<file path="config.mk">
export PLATFORM = ihp-sg13g2
export DESIGN_NAME = dmem_arbiter
export DESIGN_NICKNAME = d
export VERILOG_FILES = /design/src/rtl/dmem_arbiter.sv
export SDC_FILE = /design/constraint.sdc
export NUM_CORES = 1
export LEC_CHECK = 0
export BUFFER_PORTS_ARGS = -buffer_cell sg13g2_buf_2
export CAP_MARGIN = 5
export CORE_MARGIN = 24
export CORE_UTILIZATION = 45
export CTS_BUF_LIST = sg13g2_buf_8
export CTS_CLUSTER_SIZE = 8
export DETAILED_ROUTE_END_ITERATION = 6
export PLACE_DENSITY_LB_ADDON = 0.1
export SLEW_MARGIN = 30
export SYNTH_ARGS = -nofsm -noshare
export SYNTH_HDL_FRONTEND = slang
export SYNTH_SLANG_ARGS = --single-unit
</file>
<file path="constraint.sdc">
create_clock -name clk -period 1.1 [get_ports clk]
set_input_delay 0 -clock clk [delete_from_list [all_inputs] [get_ports clk]]
set_output_delay 0 -clock clk [all_outputs]
set_load 0.01 [all_outputs]
</file>
<file path="src/rtl/dmem_arbiter.sv">
// dmem_arbiter: two-port arbiter and sequencer in front of the single-port data SRAM.
// Port 0 is the CPU load/store path, port 1 the loader/DMA/debug requester.
// One request is latched at a time; the SRAM enable is driven for exactly one
// cycle, the read latency is waited out and the read word is returned to the
// port that won. Every output comes straight from a flop.

module dmem_arbiter #(
  parameter int N          = 32,
  parameter int RD_LAT     = 1,   // SRAM read latency in cycles, 0..7
  parameter int FIXED_PRIO = 0    // 0: round-robin on ties, 1: port 0 wins ties
) (
  input  logic         clk,
  input  logic         rstn,

  input  logic         req0,
  input  logic         we0,
  input  logic [N-1:0] addr0,
  input  logic [N-1:0] wdata0,
  output logic         gnt0,
  output logic         rvalid0,
  output logic [N-1:0] rdata0,

  input  logic         req1,
  input  logic         we1,
  input  logic [N-1:0] addr1,
  input  logic [N-1:0] wdata1,
  output logic         gnt1,
  output logic         rvalid1,
  output logic [N-1:0] rdata1,

  output logic         mem_write_enable,
  output logic         mem_read_enable,
  output logic [N-1:0] mem_addr,
  output logic [N-1:0] mem_data_in,
  input  logic [N-1:0] mem_data_out,

  output logic         busy
);

  typedef enum logic [1:0] {
    IDLE   = 2'd0,
    ACCESS = 2'd1,
    WAIT   = 2'd2
  } state_t;

  // Counter load value for the WAIT state; RD_LAT never exceeds 7.
  localparam logic [2:0] LAT = 3'(RD_LAT);

  state_t       state;
  logic         last_grant;  // port that received the most recent grant
  logic         cur_port;    // port owning the transaction in flight
  logic         cur_we;      // transaction in flight is a write
  logic [2:0]   cnt;         // remaining read-latency cycles while in WAIT

  logic         win;
  logic         win_we;
  logic [N-1:0] win_addr;
  logic [N-1:0] win_wdata;

  // Arbitration for the IDLE cycle: a lone requester wins; a tie goes to
  // port 0 under fixed priority, otherwise to the port that did not win last.
  always_comb begin
    // NOTE: every signal driven here gets a default first, so no path through
    // the block leaves a value unassigned and no latch is inferred.
    win = 1'b0;
    if (req0 && req1) begin
      win = (FIXED_PRIO != 0) ? 1'b0 : ~last_grant;
    end else if (req1) begin
      win = 1'b1;
    end
    win_we    = win ? we1    : we0;
    win_addr  = win ? addr1  : addr0;
    win_wdata = win ? wdata1 : wdata0;
  end

  // Transaction sequencer: latch in IDLE, pulse enables and grant in ACCESS,
  // count out the read latency in WAIT, capture and return the read word.
  always_ff @(posedge clk) begin
    // NOTE: rstn is sampled on the clock edge like any other input, so reset
    // here is synchronous; it also aborts a transaction in flight.
    if (!rstn) begin
      state            <= IDLE;
      last_grant       <= 1'b1;
      cur_port         <= 1'b0;
      cur_we           <= 1'b0;
      cnt              <= '0;
      gnt0             <= 1'b0;
      gnt1             <= 1'b0;
      rvalid0          <= 1'b0;
      rvalid1          <= 1'b0;
      rdata0           <= '0;
      rdata1           <= '0;
      mem_write_enable <= 1'b0;
      mem_read_enable  <= 1'b0;
      mem_addr         <= '0;
      mem_data_in      <= '0;
      busy             <= 1'b0;
    end else begin
      // NOTE: state is updated with non-blocking assignments so every flop in
      // this block samples the pre-edge values, matching the hardware.
      // Pulse outputs default low; only the branches below raise them.
      gnt0             <= 1'b0;
      gnt1             <= 1'b0;
      rvalid0          <= 1'b0;
      rvalid1          <= 1'b0;
      mem_write_enable <= 1'b0;
      mem_read_enable  <= 1'b0;

      case (state)
        IDLE: begin
          if (req0 || req1) begin
            state            <= ACCESS;
            busy             <= 1'b1;
            cur_port         <= win;
            cur_we           <= win_we;
            last_grant       <= win;
            mem_addr         <= win_addr;
            mem_data_in      <= win_wdata;
            gnt0             <= ~win;
            gnt1             <= win;
            mem_write_enable <= win_we;
            mem_read_enable  <= ~win_we;
          end
        end

        ACCESS: begin
          if (cur_we) begin
            state <= IDLE;
            busy  <= 1'b0;
          end else if (RD_LAT == 0) begin
            // Zero-latency SRAM: the word is valid during the enable cycle.
            state <= IDLE;
            busy  <= 1'b0;
            if (cur_port) begin
              rdata1  <= mem_data_out;
              rvalid1 <= 1'b1;
            end else begin
              rdata0  <= mem_data_out;
              rvalid0 <= 1'b1;
            end
          end else begin
            state <= WAIT;
            cnt   <= LAT;
          end
        end

        WAIT: begin
          if (cnt == 3'd1) begin
            state <= IDLE;
            busy  <= 1'b0;
            if (cur_port) begin
              rdata1  <= mem_data_out;
              rvalid1 <= 1'b1;
            end else begin
              rdata0  <= mem_data_out;
              rvalid0 <= 1'b1;
            end
          end else begin
            cnt <= cnt - 3'd1;
          end
        end

        default: begin
          state <= IDLE;
          busy  <= 1'b0;
        end
      endcase
    end
  end

  // Structural invariants of the sequencer.
  a_gnt_excl: assert property (@(posedge clk) disable iff (!rstn)
    !(gnt0 && gnt1));
  a_rvalid_excl: assert property (@(posedge clk) disable iff (!rstn)
    !(rvalid0 && rvalid1));
  a_en_excl: assert property (@(posedge clk) disable iff (!rstn)
    !(mem_write_enable && mem_read_enable));
  a_en_in_access: assert property (@(posedge clk) disable iff (!rstn)
    (mem_write_enable || mem_read_enable) |-> (state == ACCESS));

endmodule

</file>
==> results of run 1 <==
layout make-up:
cell class	instances	area [µm²]	area share
sequential	143	7010	0.332
clock inverter	15	81.6	0.00387
timing repair buffer	564	5820	0.276
multi-input combinational	468	5590	0.265
tie	143	1040	0.0492
inverter	71	388	0.0184
clock buffer	49	1160	0.0548
worst max path at each step:
| stage | endpoint | slack (ns) |
|---|---|---|
| floorplan | rdata1[10]$_SDFFE_PN0P_ | 0.11 |
| CTS | rdata1[6]$_SDFFE_PN0P_ | 0.005 |
| detailed placement | rdata1[6]$_SDFFE_PN0P_ | -0.02 |
| global route | rdata1[8]$_SDFFE_PN0P_ | 0.01 |
| finish | rdata1[8]$_SDFFE_PN0P_ | 0.05 |
| global placement | rdata1[2]$_SDFFE_PN0P_ | 0.003 |
sequential cells by signal, summed over array words and instances, names as in the netlist:
name / cells
busy: 1
cnt: 3
cur_port: 1
cur_we: 1
gnt0: 1
gnt1: 1
last_grant: 1
mem_addr: 32
mem_data_in: 32
mem_read_enable: 1
mem_write_enable: 1
rdata0: 32
rdata1: 32
rvalid0: 1
rvalid1: 1
state: 2
power by group:
group          switching (µW)  internal, µW
Sequential                135          7530
Clock                    1710          3300
Combinational            1090          1060
Total                    2930         11900
stage by stage:
step	hold WS, ns	setup slack [ns]	utilization	area, µm²
after floorplan	0.0840	0.106	-	15100
after global placement	0.165	0.00254	0.591	18200
after detailed placement	0.163	-0.0248	0.591	18200
after CTS	0.00745	0.00549	0.685	21000
after global routing	0.0163	0.00979	0.686	21100
final	0.0204	0.0521	0.686	21100
worst reg2reg max path, stage by stage (launching register included):
cell      delay, ns
dfrbpq_1       0.23
nand2b_2       0.10
or4_1          0.23
buf_4          0.11
buf_2          0.11
mux2_2         0.15
routing by layer:
| metal | vias to the layer above | wire length, µm |
|---|---|---|
| Metal5 | - | 0 |
| Metal4 | 0 | 1080 |
| Metal2 | 3470 | 19000 |
| Metal1 | 4086 | - |
| Metal3 | 192 | 18600 |
cells in the mapped netlist:
| cell type | count | area (µm²) |
|---|---|---|
| nand3b_1 | 1 | 12.7 |
| or2_2 | 1 | 10.9 |
| mux2_1 | 61 | 1110 |
| inv_1 | 70 | 381 |
| buf_4 | 9 | 131 |
| and3_1 | 1 | 12.7 |
| or3_2 | 1 | 14.5 |
| nor4_1 | 1 | 10.9 |
| and2_1 | 163 | 1480 |
| buf_8 | 7 | 165 |
| nor4_2 | 1 | 21.8 |
| a221oi_1 | 133 | 1930 |
| dfrbpq_1 | 143 | 7010 |
| nor2_1 | 5 | 36.3 |
| mux2_2 | 3 | 59.9 |
| or4_1 | 1 | 14.5 |
| nand2_1 | 4 | 29.0 |
| inv_2 | 1 | 7.26 |
| buf_2 | 32 | 290 |
| o21ai_1 | 72 | 653 |
| nor2b_1 | 2 | 18.1 |
| nand2b_2 | 2 | 29.0 |
| nor3_1 | 2 | 18.1 |
| buf_16 | 5 | 227 |
| nand3_1 | 3 | 27.2 |
| nand2b_1 | 5 | 45.4 |
| nor2_2 | 2 | 21.8 |
| a21oi_1 | 4 | 36.3 |
| buf_1 | 38 | 276 |
| tiehi | 1 | 7.26 |
repair_timing:
item | CTS | global route
pin swaps | 1 | 1
setup endpoints to repair | 13 | 35
hold buffers | 99 | 0
resized for setup | 0 | 10
endpoints found under the hold margin | 130 | 0
setup buffers | 2 | 2
cell families after synthesis:
family / count (synthesis) / share of synthesized area
AOI/OAI and AO/OA: 209 / 0.186
DFF: 143 / 0.498
other: 1 / 0.000516
buffers and inverters: 162 / 0.105
and+or+nand+nor: 195 / 0.128
muxes: 64 / 0.0829
==> impl_metrics.tcl, run 1 <==
set metrics [dict create \
    powerDensity_nw_per_um2 703 \
    fp.dieH_um 225 \
    yosys_warnings 1 \
    synthCells 774 \
    clk_transition_reported_paths_ns 0.03 \
    finalMaxSlewViolations 0 \
    avgSynthCellArea_um2 18.2 \
    r2r_slack_ns 0.05 \
    synth_seq_cells 143 \
    die_x_um 225 \
    clock_path_buffers 3 \
    placed_cells 1286 \
    drive_gt1_frac 0.284 \
    vias 7748 \
    areaGrowthSynthToFinish_pct 49.8 \
    hold-path-endpoint "mem_addr[14]$_SDFFE_PN0P_" \
    hp-start "addr1[14]" \
    finalSetupTns_ns 0 \
    min_path_type "input port to flip-flop" \
    antenna_found_initial 0 \
    grt_max_degree 17 \
    ant_nets 0 \
    clock.fmax_mhz 954 \
    pin_count 301 \
    first_pass_iters 5 \
    worstRegToRegCells 5 \
    final_common_cell "buf_2" \
    cts_tree "built" \
    core_area_um2 30700 \
    critPathKind "flip-flop to flip-flop" \
    cp_max_fo 6 \
    synth.yosys.seq_area_share 0.498 \
    first_iter_violations 528 \
    tapCellCount 0 \
    skew_ns 0.00959 \
    hold_depth 4 \
    ys_types 30 \
    diodes 0 \
    port_buffers 300 \
    rsz0062_at_grt "no" \
    tightest_slew_ns 0.174 \
    violations "fanout limit" \
    total_leakage_power_uw 0.770 \
    row_count 46 \
    fin_cells 1453 \
    syn-cell-area_um2 14100 \
    grt_use_metal2 0.233 \
    finalCriticalPeriod_ns 1.05 \
    worst_r2r_endpoint "rdata1[8]$_SDFFE_PN0P_" \
    wl_per_cell_um 26.6 \
    end_kind "flip-flop" \
    cts_max_level 5 \
    ctsRootBufferMaster "buf_8" \
    die_area_um2 50600 \
    crit_cells 5 \
    initial_core_util 0.458 \
    grtUsagemetal4 0.00181 \
    finalSetupViolations 0 \
    critical_path_buf_inv_count 2 \
    busiest_layer "Metal2" \
    cts-buffers-inserted 49 \
    worstPathCellList "nand2b_2 > or4_1 > buf_4 > buf_2 > mux2_2" \
    clk_latency_ns 0.30 \
    regToRegStartpoint "state[1]$_SDFFE_PN0P_" \
    gp_congestion 0.590 \
    worst_path_max_delay_cell "dfrbpq_1" \
    max_stage_delay_ns 0.23 \
    nNetsFinal 1606 \
    vias_per_cell 5.33 \
    crit_start "state[1]$_SDFFE_PN0P_" \
    grt_pass1_wl_um 57900 \
    hold_violations 0 \
    drv_fanout 1 \
    required_ns 1.28 \
    power_uw 14800 \
    critPathArrivalTime_ns 1.23 \
    use_metal3 0.172 \
    finalCritPeriodShare 0.953 \
    maxSlewHeadroom 0.931 \
    globalRoute.totalOverflow 0 \
    cts.sinks 143 \
    route.detailed.drc 0 \
    outcome "complete, but fails checks" \
    n_fill_cell 1464 \
    peakVddDrop_uv 17300 \
    grt_use_total 0.100 \
    layout_common_cells "buf_2, and2_1, tiehi" \
    wl_um 38700 \
    post-dp-hpwl_um 30800 \
    path_delay_family "simple AND/OR/NAND/NOR gates" \
    start_kind "flip-flop" \
    grt_pass1_vias 8274 \
    maxCapViolations 0 \
]
(Power assumes the default switching activity.)
==> run 2: changes to the inputs <==
==> constraint.sdc (replaced) <==
create_clock -name clk -period 1.4 [get_ports clk]
set_input_delay 0.21 -clock clk [delete_from_list [all_inputs] [get_ports clk]]
set_output_delay 0.21 -clock clk [all_outputs]
set_load 0.01 [all_outputs]
==> impl_metrics.tcl, run 2 (same netlist as run 1, synthesis figures left out) <==
set metrics [dict create \
    outcome "complete, but fails checks" \
    violations "fanout limit" \
    drive_gt1_frac 0.297 \
    grt_pass1_vias 7830 \
    start_kind "flip-flop" \
    postCtsSetupBuffers 0 \
    nNetsFinal 1489 \
    skew_ns 0.00587 \
    drv_fanout 1 \
    maxCapViolations 0 \
    hold_depth 2 \
    worstRegToRegCells 6 \
    wl_per_cell_um 28.1 \
    first_iter_violations 353 \
    vias_per_cell 5.44 \
    finalSetupTns_ns 0 \
    clock.fmax_mhz 812 \
    max_stage_delay_ns 0.22 \
    pin_count 301 \
    critPathKind "flip-flop to flip-flop" \
    post-dp-hpwl_um 30700 \
    port_buffers 300 \
    fp.dieH_um 225 \
    row_count 46 \
    first_pass_iters 4 \
    hold_violations 0 \
    diodes 0 \
    core_area_um2 30700 \
    r2r_slack_ns 0.17 \
    ant_nets 0 \
    path_delay_family "buffers and inverters" \
    hold-path-endpoint "mem_read_enable$_SDFF_PN0_" \
    clk_transition_reported_paths_ns 0.03 \
    finalCritPeriodShare 0.879 \
    finalMaxSlewViolations 0 \
    setup_ws_ns 0.169 \
    route.detailed.drc 0 \
    maxSlewHeadroom 0.892 \
    initial_core_util 0.458 \
    cp_max_fo 8 \
    vias 7262 \
    grt_max_degree 17 \
    worstPathCellList "buf_1 > or2_2 > buf_1 > buf_2 > a221oi_1 > a221oi_1" \
    tapCellCount 0 \
    peakVddDrop_uv 12200 \
    areaGrowthSynthToFinish_pct 36.8 \
    dpl_worst_slack_ns 0.191 \
    worst_r2r_endpoint "mem_addr[11]$_SDFFE_PN0P_" \
    powerDensity_nw_per_um2 595 \
    cts_max_level 5 \
    regToRegStartpoint "state[0]$_SDFFE_PN0P_" \
    placed_cells 1272 \
    die_x_um 225 \
    worst_path_max_delay_cell "dfrbpq_1" \
    min_path_type "input port to flip-flop" \
    grt_pass1_wl_um 55600 \
    grt_use_metal2 0.219 \
    globalRoute.totalOverflow 0 \
    final_common_cell "buf_2" \
    hold_buffers 0 \
    cts-resized-gates 0 \
    end_kind "flip-flop" \
    finalSetupViolations 0 \
    grt_use_total 0.0966 \
    total_leakage_power_uw 0.837 \
    antenna_found_initial 0 \
    fin_cells 1336 \
    critical_path_buf_inv_count 3 \
    finalCriticalPeriod_ns 1.23 \
    required_ns 1.55 \
    critPathArrivalTime_ns 1.38 \
    grtUsagemetal4 0 \
    rsz0062_at_grt "no" \
    tightest_slew_ns 0.271 \
    layout_common_cells "buf_2, and2_1, dfrbpq_1, tiehi, a221oi_1" \
    wl_um 37500 \
    clock_path_buffers 3 \
    hp-start "we0" \
    die_area_um2 50600 \
    ctsRootBufferMaster "buf_8" \
    use_metal3 0.172 \
    cts-buffers-inserted 49 \
    clk_latency_ns 0.30 \
    gp_congestion 0.598 \
    busiest_layer "Metal2" \
    cts_tree "built" \
    cts.sinks 143 \
]
run 2: changes by cell type in the layout (fill, tap and decap cells not counted), moves of 2 or more:
cell,delta
dlygate4sd3_1,-99
buf_2,-8
buf_1,-4
buf_8,-2
buf_4,-4
run 2: how the worst max path moves through the flow:
stage | start | end | slack [ns] | cells after the start
2_1_floorplan | state[0]$_SDFFE_PN0P_ | rdata1[10]$_SDFFE_PN0P_ | 0.41 | 6
3_3_place_gp | req0 | mem_addr[12]$_SDFFE_PN0P_ | 0.20 | 6
4_1_cts | state[0]$_SDFFE_PN0P_ | mem_addr[11]$_SDFFE_PN0P_ | 0.20 | 6
6_report | state[0]$_SDFFE_PN0P_ | mem_addr[11]$_SDFFE_PN0P_ | 0.17 | 6
5_1_grt | state[0]$_SDFFE_PN0P_ | mem_addr[12]$_SDFFE_PN0P_ | 0.11 | 6
3_5_place_dp | req0 | mem_addr[12]$_SDFFE_PN0P_ | 0.19 | 6
run 2: area by class of cell:
type,instances,area (µm²)
clock inverter,15,81.6
multi-input combinational,468,5590
fill,1640,11500
tie,143,1040
timing repair buffer,447,4000
inverter,71,388
sequential,143,7010
clock buffer,49,1160
run 2: stage by stage:
step	power (µW)	hold slack [ns]	util	area, µm²
after floorplan	6890	0.291	-	15100
after global placement	7520	0.288	0.587	18000
after detailed placement	7530	0.293	0.587	18000
after CTS	11500	0.0598	0.627	19300
after global routing	11900	0.0575	0.627	19300
final	11500	0.0747	0.627	19300
run 2: worst reg2reg max path, stage delays in order (launching register included):
cell,delay (ns)
dfrbpq_1,0.22
buf_1,0.14
or2_2,0.19
buf_1,0.15
buf_2,0.15
a221oi_1,0.06
a221oi_1,0.18
run 2: power breakdown:
part	internal, µW	total (µW)	switching [µW]
logic	660	1470	807
registers	5920	6030	113
clock network	2590	3970	1380
total	9170	11500	2300
run 2: per-layer routing:
layer   up-vias  wire length [µm]
Metal4        2               661
Metal2     3272             18200
Metal5        -                 5
Metal1     3860                 -
Metal3      128             18600
